## src/rtl/game_pkg.sv

```systemverilog
// rtl/game_pkg.sv - shared phase codes and level limits for the SymCounter round controller
package game_pkg;
    localparam int LEVEL_W   = 4;
    localparam int MIN_LEVEL = 1;

    typedef enum logic [2:0] {
        PH_IDLE        = 3'd0,
        PH_PRELIM_REQ  = 3'd1,
        PH_PRELIM_WAIT = 3'd2,
        PH_GAME        = 3'd3,
        PH_RESULT_WIN  = 3'd4,
        PH_RESULT_LOSE = 3'd5,
        PH_CHAMPION    = 3'd6,
        PH_ILLEGAL     = 3'd7
    } phase_e;
endpackage

```

## src/rtl/sync_edge_pulse.sv

```systemverilog
// rtl/sync_edge_pulse.sv - 2-FF synchroniser plus registered rising-edge pulse
module sync_edge_pulse (
    input  logic clk,
    input  logic rst_n,
    input  logic din,
    output logic pulse
);
    logic s1_q, s1_d;
    logic s2_q, s2_d;
    logic s3_q, s3_d;
    logic pulse_q, pulse_d;

    always_comb begin
        s1_d    = din;
        s2_d    = s1_q;
        s3_d    = s2_q;
        pulse_d = s2_q & ~s3_q;
    end

    always_ff @(posedge clk or negedge rst_n) begin
        if (!rst_n) begin
            s1_q    <= 1'b0;
            s2_q    <= 1'b0;
            s3_q    <= 1'b0;
            pulse_q <= 1'b0;
        end else begin
            s1_q    <= s1_d;
            s2_q    <= s2_d;
            s3_q    <= s3_d;
            pulse_q <= pulse_d;
        end
    end

    assign pulse = pulse_q;
endmodule

```

## src/rtl/game_phase_sequencer.sv

```systemverilog
// rtl/game_phase_sequencer.sv - round FSM: prelim request, countdown wait, game, result hold
module game_phase_sequencer
    import game_pkg::*;
#(
    parameter int MAX_LEVEL        = 9,
    parameter int RESULT_HOLD_S    = 3,
    parameter int PRELIM_TIMEOUT_S = 15
) (
    input  logic               Clk100M,
    input  logic               Rst_n,
    input  logic               Clk1Hz,
    input  logic               startBtn,
    input  logic               abortBtn,
    input  logic               gameSig,
    input  logic               roundDone,
    input  logic               roundWin,
    output logic               prelimSig,
    output logic               gameStart,
    output logic [LEVEL_W-1:0] curLevel,
    output logic [2:0]         phase,
    output logic               timeoutErr
);
    localparam int CNT_MAX = (RESULT_HOLD_S > PRELIM_TIMEOUT_S) ? RESULT_HOLD_S : PRELIM_TIMEOUT_S;
    localparam int CNT_W   = $clog2(CNT_MAX + 1);

    logic sec_tick, start_edge, abort_edge, game_edge;

    sync_edge_pulse u_sec   (.clk(Clk100M), .rst_n(Rst_n), .din(Clk1Hz),   .pulse(sec_tick));
    sync_edge_pulse u_start (.clk(Clk100M), .rst_n(Rst_n), .din(startBtn), .pulse(start_edge));
    sync_edge_pulse u_abort (.clk(Clk100M), .rst_n(Rst_n), .din(abortBtn), .pulse(abort_edge));
    sync_edge_pulse u_game  (.clk(Clk100M), .rst_n(Rst_n), .din(gameSig),  .pulse(game_edge));

    phase_e             state_q, state_d;
    logic [LEVEL_W-1:0] level_q, level_d;
    logic [CNT_W-1:0]   cnt_q, cnt_d, cnt_inc;
    logic               terr_q, terr_d;
    logic               prelim_q, prelim_d;
    logic               gstart_q, gstart_d;

    always_comb begin
        state_d  = state_q;
        level_d  = level_q;
        cnt_d    = cnt_q;
        terr_d   = terr_q;
        prelim_d = 1'b0;
        gstart_d = 1'b0;
        cnt_inc  = (cnt_q == CNT_W'(CNT_MAX)) ? cnt_q : cnt_q + CNT_W'(1);

        // Pulses are registered so they line up with the first cycle of the new state.
        if (abort_edge && (state_q != PH_IDLE)) begin
            state_d = PH_IDLE;
        end else begin
            case (state_q)
                PH_IDLE: begin
                    if (start_edge) begin
                        state_d  = PH_PRELIM_REQ;
                        terr_d   = 1'b0;
                        prelim_d = 1'b1;
                    end
                end
                PH_PRELIM_REQ: begin
                    cnt_d   = '0;
                    state_d = PH_PRELIM_WAIT;
                end
                PH_PRELIM_WAIT: begin
                    if (game_edge) begin
                        state_d  = PH_GAME;
                        gstart_d = 1'b1;
                    end else if (sec_tick) begin
                        cnt_d = cnt_inc;
                        if (cnt_inc >= CNT_W'(PRELIM_TIMEOUT_S)) begin
                            state_d = PH_IDLE;
                            terr_d  = 1'b1;
                        end
                    end
                end
                PH_GAME: begin
                    if (roundDone) begin
                        cnt_d   = '0;
                        state_d = roundWin ? PH_RESULT_WIN : PH_RESULT_LOSE;
                    end
                end
                PH_RESULT_WIN: begin
                    if (sec_tick) begin
                        cnt_d = cnt_inc;
                        if (cnt_inc >= CNT_W'(RESULT_HOLD_S)) begin
                            if (level_q >= LEVEL_W'(MAX_LEVEL)) begin
                                state_d = PH_CHAMPION;
                                level_d = LEVEL_W'(MAX_LEVEL);
                            end else begin
                                state_d  = PH_PRELIM_REQ;
                                level_d  = level_q + LEVEL_W'(1);
                                prelim_d = 1'b1;
                            end
                        end
                    end
                end
                PH_RESULT_LOSE: begin
                    if (sec_tick) begin
                        cnt_d = cnt_inc;
                        if (cnt_inc >= CNT_W'(RESULT_HOLD_S)) begin
                            state_d = PH_IDLE;
                            level_d = LEVEL_W'(MIN_LEVEL);
                        end
                    end
                end
                PH_CHAMPION: begin
                    level_d = LEVEL_W'(MAX_LEVEL);
                    if (start_edge) begin
                        state_d  = PH_PRELIM_REQ;
                        level_d  = LEVEL_W'(MIN_LEVEL);
                        prelim_d = 1'b1;
                    end
                end
                default: state_d = PH_IDLE;
            endcase
        end
    end

    always_ff @(posedge Clk100M or negedge Rst_n) begin
        if (!Rst_n) begin
            state_q  <= PH_IDLE;
            level_q  <= LEVEL_W'(MIN_LEVEL);
            cnt_q    <= '0;
            terr_q   <= 1'b0;
            prelim_q <= 1'b0;
            gstart_q <= 1'b0;
        end else begin
            state_q  <= state_d;
            level_q  <= level_d;
            cnt_q    <= cnt_d;
            terr_q   <= terr_d;
            prelim_q <= prelim_d;
            gstart_q <= gstart_d;
        end
    end

    assign prelimSig  = prelim_q;
    assign gameStart  = gstart_q;
    assign curLevel   = level_q;
    assign phase      = state_q;
    assign timeoutErr = terr_q;
endmodule

```

## config.mk

```make
export PLATFORM = ihp-sg13g2
export DESIGN_NAME = game_phase_sequencer
export DESIGN_NICKNAME = d
export VERILOG_FILES = /design/src/rtl/game_pkg.sv /design/src/rtl/sync_edge_pulse.sv /design/src/rtl/game_phase_sequencer.sv
export SDC_FILE = /design/constraint.sdc
export NUM_CORES = 1
export LEC_CHECK = 0
export BUFFER_PORTS_ARGS = -buffer_cell sg13g2_buf_4
export CAP_MARGIN = 20
export CORE_MARGIN = 20
export CORE_UTILIZATION = 40
export DETAILED_ROUTE_END_ITERATION = 10
export GPL_ROUTABILITY_DRIVEN = 0
export PLACE_DENSITY = 0.68
export SLEW_MARGIN = 25
export SYNTH_ARGS = -nofsm -noshare
export SYNTH_HDL_FRONTEND = slang
export SYNTH_SLANG_ARGS = --single-unit
```

## constraint.sdc

```tcl
create_clock -name Clk100M -period 2.9 [get_ports Clk100M]
set_input_delay 0.145 -clock Clk100M [delete_from_list [all_inputs] [get_ports Clk100M]]
set_output_delay 0.145 -clock Clk100M [all_outputs]
set_load 0.1 [all_outputs]
```

# [Word level (Yosys, flattened, before mapping)]
# Cells that the tools add are included.
[word_totals] reg_bits=30 latch_bits=0 mem_bits_rw=0 romBits=0 inputBits=8 wordCells=111 memories=0
[classes] add_sub_neg=2 mul=0 div=0 order_cmp=3 eq_ne=24 shift=0 mux=39 bitwise_logic=9 reduce_logical=12
[ops] op="$mux 4" count=10
[ops] op="$mux 3" count=11
[ops] op="$pmux 3 s6" count=1
[ops] op="$pmux 4 s4" count=1
[ops] op="$mux 1" count=13
[ops] op="$pmux 4 s3" count=1
[ops] op="$reduce_and 6->1" count=2
[ops] op="$ne 2x2->1 const B" count=5
[ops] op="$eq 3x3->1 const B" count=3
[ops] op="$ne 3x3->1 const B" count=3
[ops] op="$add 4x1->4 const B" count=2
[ops] op="$ge 4x4->1 const B" count=2
[ops] op="$ne 2x1->1 const B" count=4
[ops] op="$reduce_and 8->1" count=1
[ops] op="$eq 3x2->1 const B" count=2
[ops] op="$ne 3x2->1 const B" count=2
[ops] op="$reduce_bool 3->1" count=2
[ops] op="$not 1->1" count=5
[ops] op="$and 1x1->1" count=4
[ops] op="$eq 4x4->1 const B" count=1
[ops] op="$ge 4x2->1 const B" count=1
[ops] op="$ne 4x2->1 const B" count=1
[ops] op="$ne 4x3->1 const B" count=1
[ops] op="$pmux 1 s2" count=2
[ops] op="other kinds (8)" count=9

# [Depth between registers and ports, before layout]
# Gate-level depths: netlist of the first run.
[logic_depth] ltp_word=8 depth_mapped=6 depth_no_buf=5

# [By module]
# A second synthesis of the first run with hierarchy kept.
[unflattened] hier_cells=140 area_unflattened_um2=2570.9
[by_module_without_submodules] module="game_phase_sequencer" n_inst=1 cells_per_inst=120 area_per_inst_um2=1736.2 seq_area_each_um2=685.8
[by_module_without_submodules] module="sync_edge_pulse" n_inst=4 cells_per_inst=5 area_per_inst_um2=208.7 seq_area_each_um2=196.0

# [Worst setup path before layout of the first run]
# No wires, ideal clock.
[synth_path] kind="register to register" startpoint="register state_q[1], in the netlist phase[1]" endpoint="register cnt_q[3]" setup_time_ns=0.124 t_arrival_ns=1.371 path_slack_ns=1.405 path_stages_with_launch=7 n_path_buf=1 path_cell_list="dfrbpq_1 > buf_8 > nand3b_1 > a21o_1 > a221oi_1 > nand4_1 > a21oi_1"
[synth_via] elab_chain_cells=4
[synth_lines] element="start: declaration" line="game_phase_sequencer.sv:33" rtl="phase_e state_q, state_d;"
[synth_lines] element="start signal: assignment" line="game_phase_sequencer.sv:129" rtl="state_q <= state_d;"
[synth_lines] element="$eq 3x3->1 / $reduce_bool 3->1 (equally long branches)" line="game_phase_sequencer.sv:53, game_phase_sequencer.sv:50"
[synth_lines] element="$reduce_or 2->1 (no line) / $logic_and 1x1->1 (equally long branches)"
[synth_lines] element="$reduce_bool 4->1 (no line) / $not 1->1 (equally long branches)"
[synth_lines] element="$reduce_and 4->1 (no line)"
[synth_lines] element="end signal: assignment" line="game_phase_sequencer.sv:131" rtl="cnt_q <= cnt_d;"
[synth_lines] element="end: declaration" line="game_phase_sequencer.sv:35" rtl="logic [CNT_W-1:0] cnt_q, cnt_d, cnt_inc;"
# Parallel ways exist; a longest one is shown, timed or not.
# A chain may end at the register's enable or synchronous reset.

# [Final worst setup path of the first run]
[layout_path] startpoint="register state_q[2], in the netlist phase[2]" endpoint="register level_q[1], in the netlist curLevel[1]"
[layout_via] elab_chain_cells=4
[layout_lines] element="branches (longest 4 deep; another with $reduce_and 6->1)"
[layout_lines] element="end signal: assignment" line="game_phase_sequencer.sv:123" rtl="level_q <= LEVEL_W'(MIN_LEVEL);"
[layout_lines] element="end signal: assignment" line="game_phase_sequencer.sv:130" rtl="level_q <= level_d;"
[layout_lines] element="end: declaration" line="game_phase_sequencer.sv:34" rtl="logic [LEVEL_W-1:0] level_q, level_d;"
# Several ways; the timed one is not identified.

==> results.sh, run 1 <==
export IMPL_run_status="completed"
export IMPL_layout_min_cycle_time_ns=1.45
export IMPL_netlist_area_sq_um=2490
export IMPL_ff_to_ff_path_depth=7
export IMPL_fin_total_pwr_mw=1.32
export IMPL_cts_buffer_depth=2
export IMPL_place_detailed_instances=159
export IMPL_numClockSinks=30
export IMPL_grt_metal3_usage_pct=6.63
export IMPL_antenna_violating_nets_post_route=0
export IMPL_core_rowCount=20
export IMPL_postRouteWirelength_microns=4070
export IMPL_mappedNetlistNets=144
export IMPL_ys_ff_latch=30
export IMPL_finalMaxSlewViolations=0
export IMPL_timing_reg2reg_setup_slack_ns=1.45
export IMPL_worst_pin_slew_ns=0.434
export IMPL_worstSetupStartpointType="flop"
export IMPL_max_cap_viol_count=0
export IMPL_area_of_the_core_sq_um=5950
export IMPL_drive_above_1_share_pct=16.1
export IMPL_number_of_cells_in_the_finished_layout_apart_from_fillers=174
export IMPL_critical_path_class="reg -> reg"
export IMPL_grt_busiest_layer="Metal2"
export IMPL_grt_pass1_wl_microns=6750
export IMPL_worstSkewPairLatency_ns=0.21
export IMPL_post_synth_main_area_contributors="sg13g2_dfrbpq_1, sg13g2_o21ai_1, sg13g2_nor2b_1"
export IMPL_overflow=0
export IMPL_finalInstanceArea_sq_um=2970
export IMPL_reg_to_reg_critical_path_endpoint="curLevel[1]"
export IMPL_hold_viol_final=0
export IMPL_most_common_cell_after_layout_fill_and_taps_aside="sg13g2_dfrbpq_1"
export IMPL_grt_max_degree=9
export IMPL_drt_first_pass_iters=4
export IMPL_vias=1136
export IMPL_post_drt_via_cell_ratio=6.53
export IMPL_grt_setup_unrepaired="false"
export IMPL_design_die_area_sq_um=14200
export IMPL_floorplan_tapcells=0
export IMPL_worst_path_max_delay_cell="sg13g2_dfrbpq_1"
export IMPL_final_period_utilization_pct=50.1
export IMPL_pins_over_their_fanout_limit=0
export IMPL_grt_antenna_before_repair=0
export IMPL_synth_sequential_area_ratio_pct=58.9
export IMPL_floorplan_die_height_microns=119
export IMPL_estimated_wirelength_of_the_detail_placed_design_microns=3110
export IMPL_slowest_cell_delay_on_critical_path_ns=0.24
export IMPL_fmax_mhz=688
export IMPL_power_density_cells_nw_per_um2=446
export IMPL_crit_reg2reg_launch="phase[2]"
export IMPL_h_tree_depth=3
export IMPL_hold_class="in -> async"
export IMPL_insertedDiodeCount=0
export IMPL_fin_tns_setup_ns=0
export IMPL_grt_usage_pct=4.44
export IMPL_vias_in_the_first_global_route=1118
export IMPL_cts_reportedPaths_clkPinSlew_ns=0.04
export IMPL_synth_warning_count=1
export IMPL_cell_repeated_most_along_the_worst_path="sg13g2_buf_1"
export IMPL_floorplan_die_width_microns=119
export IMPL_timing_final_setup_violations=0
export IMPL_wire_per_inst_microns=23.4
export IMPL_fin_skew_ns=0.00269
export IMPL_cts_tree="built"
export IMPL_metal3_length_microns=1770
export IMPL_postLayoutSetupSlackWorst_ns=1.45
export IMPL_place_ws_ns=1.49
export IMPL_synth_area_leader_cell="sg13g2_dfrbpq_1"
export IMPL_net_count_of_the_finished_layout=182
export IMPL_layout_cells_most_common_list="sg13g2_dfrbpq_1, sg13g2_buf_4, sg13g2_o21ai_1, sg13g2_nor2b_1, sg13g2_a21oi_1"
export IMPL_p_leak_nw=206
export IMPL_placedInstanceArea_sq_um=2760
export IMPL_p_r_area_growth_vs_syn_pct=19.0
export IMPL_area_share_of_the_leading_cell_type_in_the_synthesized_netlist_pct=58.9
export IMPL_floorplan_initialDensity_pct=41.9
export IMPL_ir_worst_vdd_mv=2.80
export IMPL_slew_limit_headroom_pct=82.7
export IMPL_num_io_pins=18
export IMPL_worstPathRequired_ns=2.98
export IMPL_buffer_ports_inserted=17
export IMPL_timing_critical_path_to_type="flop"
export IMPL_path_cells="buf_1 > inv_1 > buf_1 > nor2_1 > a22oi_1 > nand2b_1 > o21ai_1"
export IMPL_synthesis_instances=136
export IMPL_detail_route_wirelength_metal2_microns=2190
export IMPL_path_max_fanout=8
export IMPL_cts_buffers=9
export IMPL_drt_initial_drc_count=129
export IMPL_cp_data_arrival_time_ns=1.54
export IMPL_ctsRootBufferMaster="sg13g2_buf_4"
export IMPL_synth_distinct_cells=27
export IMPL_remaining_drc_errors=0
export IMPL_syn_area_per_cell_sq_um=18.3
export IMPL_post_cts_setup_buffer_count=0
export IMPL_use_metal2_pct=11.8
export IMPL_metal4_wirelength_microns=115
export IMPL_metal4_global_route_usage_pct=0
-- worst max-delay path, delay by kind of cell (launching register included) --
kind                   cells  cell delay (ns)
buffers and inverters      3             0.44
DFF                        1             0.24
and+or+nand+nor            2             0.32
AOI/OAI and AO/OA          2             0.32
-- per-layer routing --
metal   vias up  share of wire, %
Metal5        -             0.049
Metal4        2               2.8
Metal3       40                43
Metal2      512                54
Metal1      582                 -
-- repair_timing --
| item | CTS | global route |
|---|---|---|
| hold buffers | 0 | 4 |
| hold endpoints to repair | 0 | 4 |
| resized for setup | 0 | 0 |
-- cell type report --
cell class | instances | area (sq um)
inverters | 7 | 38.1
fillers | 338 | 2980
flip-flops and latches | 30 | 1470
clock buffers | 9 | 131
clock inverters | 2 | 10.9
multi-input cells | 96 | 942
repair buffers | 30 | 377
-- cell families after synthesis --
family                    count (synthesis)  synth area share [%]
and+or+nand+nor                          56                  21.0
AOI/OAI and AO/OA                        37                  14.6
DFF                                      30                  58.9
buffers and inverters                    10                  3.35
muxes                                     2                  1.53
xor gates and xnor gates                  1                 0.582
-- report_power, final --
part           switching, mW  total [mW]  internal, mW
Clock                 0.0908       0.206         0.115
Sequential            0.0495       0.696         0.646
Combinational          0.268       0.423         0.155
-- cell usage after synthesis --
library cell / instances
sg13g2_nor2_1: 7
sg13g2_a21o_1: 3
sg13g2_dfrbpq_1: 30
sg13g2_a22oi_1: 4
sg13g2_or2_1: 3
sg13g2_nor2b_1: 14
sg13g2_mux2_1: 1
sg13g2_buf_1: 1
sg13g2_nand2b_1: 4
sg13g2_nand4_1: 2
sg13g2_nand3b_1: 2
sg13g2_buf_4: 1
sg13g2_mux2_2: 1
sg13g2_nor3_1: 4
sg13g2_o21ai_1: 17
sg13g2_xor2_1: 1
sg13g2_buf_8: 1
sg13g2_or3_1: 1
sg13g2_a21oi_1: 11
sg13g2_nand3_1: 3
sg13g2_nor4_2: 1
sg13g2_and2_1: 4
sg13g2_nand2_1: 7
sg13g2_and4_1: 2
sg13g2_a221oi_1: 2
sg13g2_inv_1: 7
sg13g2_nor4_1: 2
-- stage by stage --
| step | hold slack (ns) | utilization, % |
|---|---|---|
| after floorplan | 0.177 | - |
| after global placement | 0.185 | 46.4 |
| after detailed placement | 0.187 | 46.4 |
| after CTS | 0.00804 | 48.8 |
| after global routing | 0.112 | 49.9 |
| final | 0.135 | 49.9 |
-- how the worst max path moves through the flow --
stage / from / endpoint / slack [ns] / depth (start not counted)
floorplan: phase[1] / cnt_q[3] / 1.40 / 6
global placement: phase[0] / phase[2] / 1.54 / 7
detailed placement: phase[2] / curLevel[1] / 1.49 / 7
CTS: phase[2] / curLevel[1] / 1.48 / 7
global route: phase[2] / curLevel[1] / 1.33 / 7
finish: phase[2] / curLevel[1] / 1.45 / 7
No activity file was read; power rests on OpenSTA's default activity.
==> run 2: changes to the inputs <==
Settings changed: PLACE_DENSITY 0.68 to 0.7.
Clock period 2.9 ns to 1.26 ns, I/O delays scaled along.
==> results.sh, run 2 (same netlist as run 1, synthesis figures left out) <==
export IMPL_grt_max_degree=9
export IMPL_fin_total_pwr_mw=3.16
export IMPL_comb_power_share_pct=31.6
export IMPL_timing_reg2reg_setup_slack_ns=0.05
export IMPL_net_sw_power_mw=0.976
export IMPL_area_of_the_core_sq_um=5950
export IMPL_vias_in_the_first_global_route=1130
export IMPL_cts_buffers=9
export IMPL_slew_limit_headroom_pct=86.6
export IMPL_grt_pass1_wl_microns=6850
export IMPL_cell_internal_pwr_mw=2.19
export IMPL_postRouteWirelength_microns=4290
export IMPL_ir_worst_vdd_mv=6.72
export IMPL_multi_input_comb_area_sq_um=945
export IMPL_finalMaxSlewViolations=0
export IMPL_final_period_utilization_pct=96.2
export IMPL_floorplan_tapcells=0
export IMPL_grt_antenna_before_repair=0
export IMPL_cp_data_arrival_time_ns=1.31
export IMPL_reg_to_reg_critical_path_endpoint="phase[2]"
export IMPL_most_common_cell_after_layout_fill_and_taps_aside="sg13g2_dfrbpq_1"
export IMPL_critical_path_class="reg -> reg"
export IMPL_metal3_length_microns=1820
export IMPL_placedInstanceArea_sq_um=2810
export IMPL_max_cap_viol_count=0
export IMPL_antenna_violating_nets_post_route=0
export IMPL_design_die_area_sq_um=14200
export IMPL_drive_above_1_share_pct=18.5
export IMPL_timing_critical_path_to_type="flop"
export IMPL_grt_setup_unrepaired="false"
export IMPL_cts_reportedPaths_clkPinSlew_ns=0.04
export IMPL_post_cts_setup_buffer_count=0
export IMPL_hold_class="in -> async"
export IMPL_timing_final_setup_violations=0
export IMPL_num_io_pins=18
export IMPL_hold_viol_final=0
export IMPL_overflow=0
export IMPL_drt_initial_drc_count=125
export IMPL_layout_area_seq_sq_um=1480
export IMPL_run_status="completed"
export IMPL_h_tree_depth=3
export IMPL_post_drt_via_cell_ratio=6.49
export IMPL_p_r_area_growth_vs_syn_pct=22.4
export IMPL_worstSetupStartpointType="flop"
export IMPL_post_route_util_pct=51.3
export IMPL_grt_usage_pct=4.56
export IMPL_holdWs_ns=0.0543
export IMPL_fillerInstances=337
export IMPL_power_share_sequential_pct=51.2
export IMPL_end_point_of_the_critical_path="phase[2]"
export IMPL_estimated_wirelength_of_the_detail_placed_design_microns=3150
export IMPL_p_leak_nw=198
export IMPL_ctsRootBufferMaster="sg13g2_buf_4"
export IMPL_worstPathRequired_ns=1.36
export IMPL_path_max_fanout=8
export IMPL_insertedDiodeCount=0
export IMPL_remaining_drc_errors=0
export IMPL_numClockSinks=30
export IMPL_pwr_share_clk_pct=17.3
export IMPL_crit_reg2reg_launch="phase[1]"
export IMPL_cts_buffer_depth=2
export IMPL_buffer_ports_inserted=17
export IMPL_pins_over_their_fanout_limit=0
export IMPL_worst_pin_slew_ns=0.336
export IMPL_floorplan_die_height_microns=119
export IMPL_detail_route_wirelength_metal2_microns=2150
export IMPL_floorplan_die_width_microns=119
export IMPL_fmax_mhz=825
export IMPL_power_switching_share_pct=30.9
export IMPL_vias=1195
export IMPL_net_count_of_the_finished_layout=187
export IMPL_fin_skew_ns=0.00754
export IMPL_core_rowCount=20
export IMPL_ff_to_ff_path_depth=6
export IMPL_metal4_wirelength_microns=310
export IMPL_floorplan_initialDensity_pct=41.9
export IMPL_worstSkewPairLatency_ns=0.22
export IMPL_finalInstanceArea_sq_um=3050
export IMPL_drt_first_pass_iters=4
export IMPL_layout_min_cycle_time_ns=1.21
export IMPL_wire_per_inst_microns=23.3
export IMPL_cts_tree="built"
export IMPL_critPathLaunch="phase[1]"
export IMPL_power_density_cells_nw_per_um2=1040
export IMPL_layout_cells_most_common_list="sg13g2_dfrbpq_1, sg13g2_buf_4, sg13g2_o21ai_1, sg13g2_buf_1, sg13g2_nor2b_1"
-- run 2: changes by cell type in the layout (fill, tap and decap cells not counted), sizes merged --
| cell | before | now |
|---|---|---|
| buf | 35 | 45 |
-- run 2: repair_timing --
action,in CTS,in global routing
hold endpoints to repair,4,0
hold buffers,4,0
endpoints found under the setup margin,0,2
resized for setup,0,1
-- run 2: final cells by class --
class,instances,share of cell area (%)
sequential,30,48.3
multi-input combinational,96,31.0
timing repair buffer,35,13.7
clock buffer,14,5.47
inverter,7,1.25
clock inverter,2,0.357
-- run 2: how the worst min path moves through the flow --
stage / start / end / slack (ns)
CTS: Rst_n / u_abort.s1_q / 0.05
floorplan: abortBtn / u_abort.s1_q / 0.1
global placement: gameSig / u_game.s1_q / 0.16
detailed placement: startBtn / u_start.s1_q / 0.16
finish: Rst_n / u_abort.s1_q / 0.05
global route: Rst_n / u_abort.s1_q / 0.04
-- run 2: through the flow --
step / setup TNS (ns) / setup slack [ns] / std cells
2_1_floorplan: -0.0789 / -0.0398 / 136
3_3_place_gp: 0 / 0.133 / 164
3_5_place_dp: 0 / 0.0870 / 164
4_1_cts: 0 / 0.0711 / 184
5_1_grt: 0 / 0.00650 / 184
6_report: 0 / 0.0481 / 184
-- run 2: power groups by stage --
stage | Clock, mW | Sequential (mW) | Combinational [mW]
final | 0.546 | 1.62 | 0.998
after global routing | 0.606 | 1.64 | 1.06
after CTS | 0.560 | 1.61 | 0.988
after detailed placement | 0 | 1.63 | 0.978
after global placement | 0 | 1.62 | 0.951
after floorplan | 0 | 1.80 | 0.548
-- run 2: routing by layer --
metal,vias up,GRT usage (%),part of all wire (%)
Metal3,80,6.83,42
Metal2,512,12.1,50
Metal4,6,0.0342,7.2
Metal5,-,0,0.21
Metal1,597,-,-
-- run 2: worst max-delay path: stages (launching register included) --
cell	delay, ns
sg13g2_dfrbpq_2	0.23
sg13g2_buf_1	0.13
sg13g2_nor2b_1	0.11
sg13g2_and4_1	0.12
sg13g2_nor4_2	0.23
sg13g2_and4_1	0.21
sg13g2_a21o_1	0.07
==> run 3: changes to the inputs <==
==> constraint.sdc (replaced) <==
create_clock -name Clk100M -period 1.26 [get_ports Clk100M]
set_input_delay 0.252 -clock Clk100M [delete_from_list [all_inputs] [get_ports Clk100M]]
set_output_delay 0.252 -clock Clk100M [all_outputs]
set_load 0.1 [all_outputs]
==> results.sh, run 3 (same netlist as run 1, synthesis figures left out) <==
export IMPL_fin_total_pwr_mw=3.16
export IMPL_ir_worst_vdd_mv=6.45
export IMPL_remaining_drc_errors=0
export IMPL_place_ws_ns=-0.00306
export IMPL_metal4_wirelength_microns=193
export IMPL_grt_antenna_before_repair=0
export IMPL_metal3_length_microns=1800
export IMPL_cts_buffers=9
export IMPL_slew_limit_headroom_pct=90.7
export IMPL_detail_route_wirelength_metal2_microns=2050
export IMPL_overflow=0
export IMPL_layout_cells_most_common_list="sg13g2_dfrbpq_1, sg13g2_buf_4, sg13g2_buf_1, sg13g2_o21ai_1, sg13g2_nor2b_1"
export IMPL_fin_skew_ns=0.00797
export IMPL_fin_tns_setup_ns=0
export IMPL_holdBufCountCts=0
export IMPL_buffer_ports_inserted=17
export IMPL_worstPathRequired_ns=1.36
export IMPL_numClockSinks=30
export IMPL_h_tree_depth=3
export IMPL_max_cap_viol_count=0
export IMPL_place_detailed_instances=163
export IMPL_timing_critical_path_to_type="flop"
export IMPL_worst_pin_slew_ns=0.234
export IMPL_area_of_the_core_sq_um=5950
export IMPL_ctsRootBufferMaster="sg13g2_buf_4"
export IMPL_num_io_pins=18
export IMPL_number_of_cells_in_the_finished_layout_apart_from_fillers=182
export IMPL_critPathLaunch="cnt_q[1]"
export IMPL_pins_over_their_fanout_limit=0
export IMPL_most_common_cell_after_layout_fill_and_taps_aside="sg13g2_dfrbpq_1"
export IMPL_path_max_fanout=7
export IMPL_critical_path_class="reg -> reg"
export IMPL_fmax_mhz=848
export IMPL_antenna_violating_nets_post_route=0
export IMPL_core_rowCount=20
export IMPL_p_leak_nw=197
export IMPL_holdWs_ns=0.116
export IMPL_postLayoutSetupSlackWorst_ns=0.0803
export IMPL_drt_initial_drc_count=66
export IMPL_insertedDiodeCount=0
export IMPL_estimated_wirelength_of_the_detail_placed_design_microns=3070
export IMPL_power_density_cells_nw_per_um2=1050
export IMPL_final_period_utilization_pct=93.6
export IMPL_cts_reportedPaths_clkPinSlew_ns=0.04
export IMPL_grt_setup_unrepaired="false"
export IMPL_timing_final_setup_violations=0
export IMPL_vias=1139
export IMPL_drt_first_pass_iters=4
export IMPL_cts_tree="built"
export IMPL_design_die_area_sq_um=14200
export IMPL_floorplan_die_width_microns=119
export IMPL_grt_usage_pct=4.54
export IMPL_hold_class="in -> reg"
export IMPL_cts_buffer_depth=2
export IMPL_hp_start="gameSig"
export IMPL_crit_reg2reg_launch="cnt_q[1]"
export IMPL_grt_pass1_wl_microns=6750
export IMPL_floorplan_die_height_microns=119
export IMPL_layout_min_cycle_time_ns=1.18
export IMPL_worstSkewPairLatency_ns=0.22
export IMPL_grt_max_degree=9
export IMPL_floorplan_initialDensity_pct=41.9
export IMPL_cp_data_arrival_time_ns=1.28
export IMPL_run_status="completed"
export IMPL_vias_in_the_first_global_route=1151
export IMPL_floorplan_tapcells=0
export IMPL_p_r_area_growth_vs_syn_pct=20.2
export IMPL_finalMaxSlewViolations=0
export IMPL_postRouteWirelength_microns=4050
export IMPL_net_count_of_the_finished_layout=185
export IMPL_hold_viol_final=0
export IMPL_fillerInstances=348
export IMPL_wire_per_inst_microns=22.2
export IMPL_worstSetupStartpointType="flop"
export IMPL_drive_above_1_share_pct=18.1
export IMPL_post_drt_via_cell_ratio=6.26
run 3: report_power, final:
part	switching, mW	internal (mW)	total, mW
registers	0.125	1.49	1.62
logic	0.609	0.383	0.991
clock network	0.240	0.310	0.550
total	0.974	2.19	3.16
run 3: layer usage:
metal	up-vias	share of wire, %	global-route usage [%]
Metal3	48	45	6.86
Metal4	0	4.8	0
Metal2	497	51	12.0
Metal1	594	-	-
Metal5	-	0	0
run 3: through the flow:
stage	utilization, %	area, sq um
floorplan	-	2500
detailed placement	47.0	2800
global route	50.4	3000
global placement	47.0	2800
CTS	50.0	2980
finish	50.4	3000
run 3: worst max-delay path, cell delays in order (launching register included):
cell and delay, ns:
sg13g2_dfrbpq_1 0.25, sg13g2_nand4_1 0.16, sg13g2_and4_1 0.17, sg13g2_nor4_2 0.21, sg13g2_and4_1 0.20, sg13g2_a21o_1 0.07
run 3: worst paths after layout:
check,cells past startpoint,end,slack [ns]
setup reg to reg,5,phase[2],0.08
max in group asynchronous,2,u_start.pulse,0.73
hold / removal,1,u_game.s1_q,0.12
setup / recovery,5,phase[2],0.08
min in group asynchronous,1,u_game.s3_q,0.24
hold reg to reg,0,u_start.s2_q,0.20
run 3: timing repair:
action | in CTS | in global routing
hold endpoints to repair | 0 | 0
endpoints found under the setup margin | 0 | 5
setup buffers | 0 | 3
resized for setup | 0 | 0
run 3: final cells by class:
| type | count | area, sq um | share of cell area [%] |
|---|---|---|---|
| Clock buffer | 14 | 167 | 5.57 |
| Timing Repair Buffer | 33 | 367 | 12.2 |
| Sequential cell | 30 | 1480 | 49.2 |
| Inverter | 7 | 38.1 | 1.27 |
| Clock inverter | 2 | 10.9 | 0.363 |
| Multi-Input combinational cell | 96 | 942 | 31.4 |
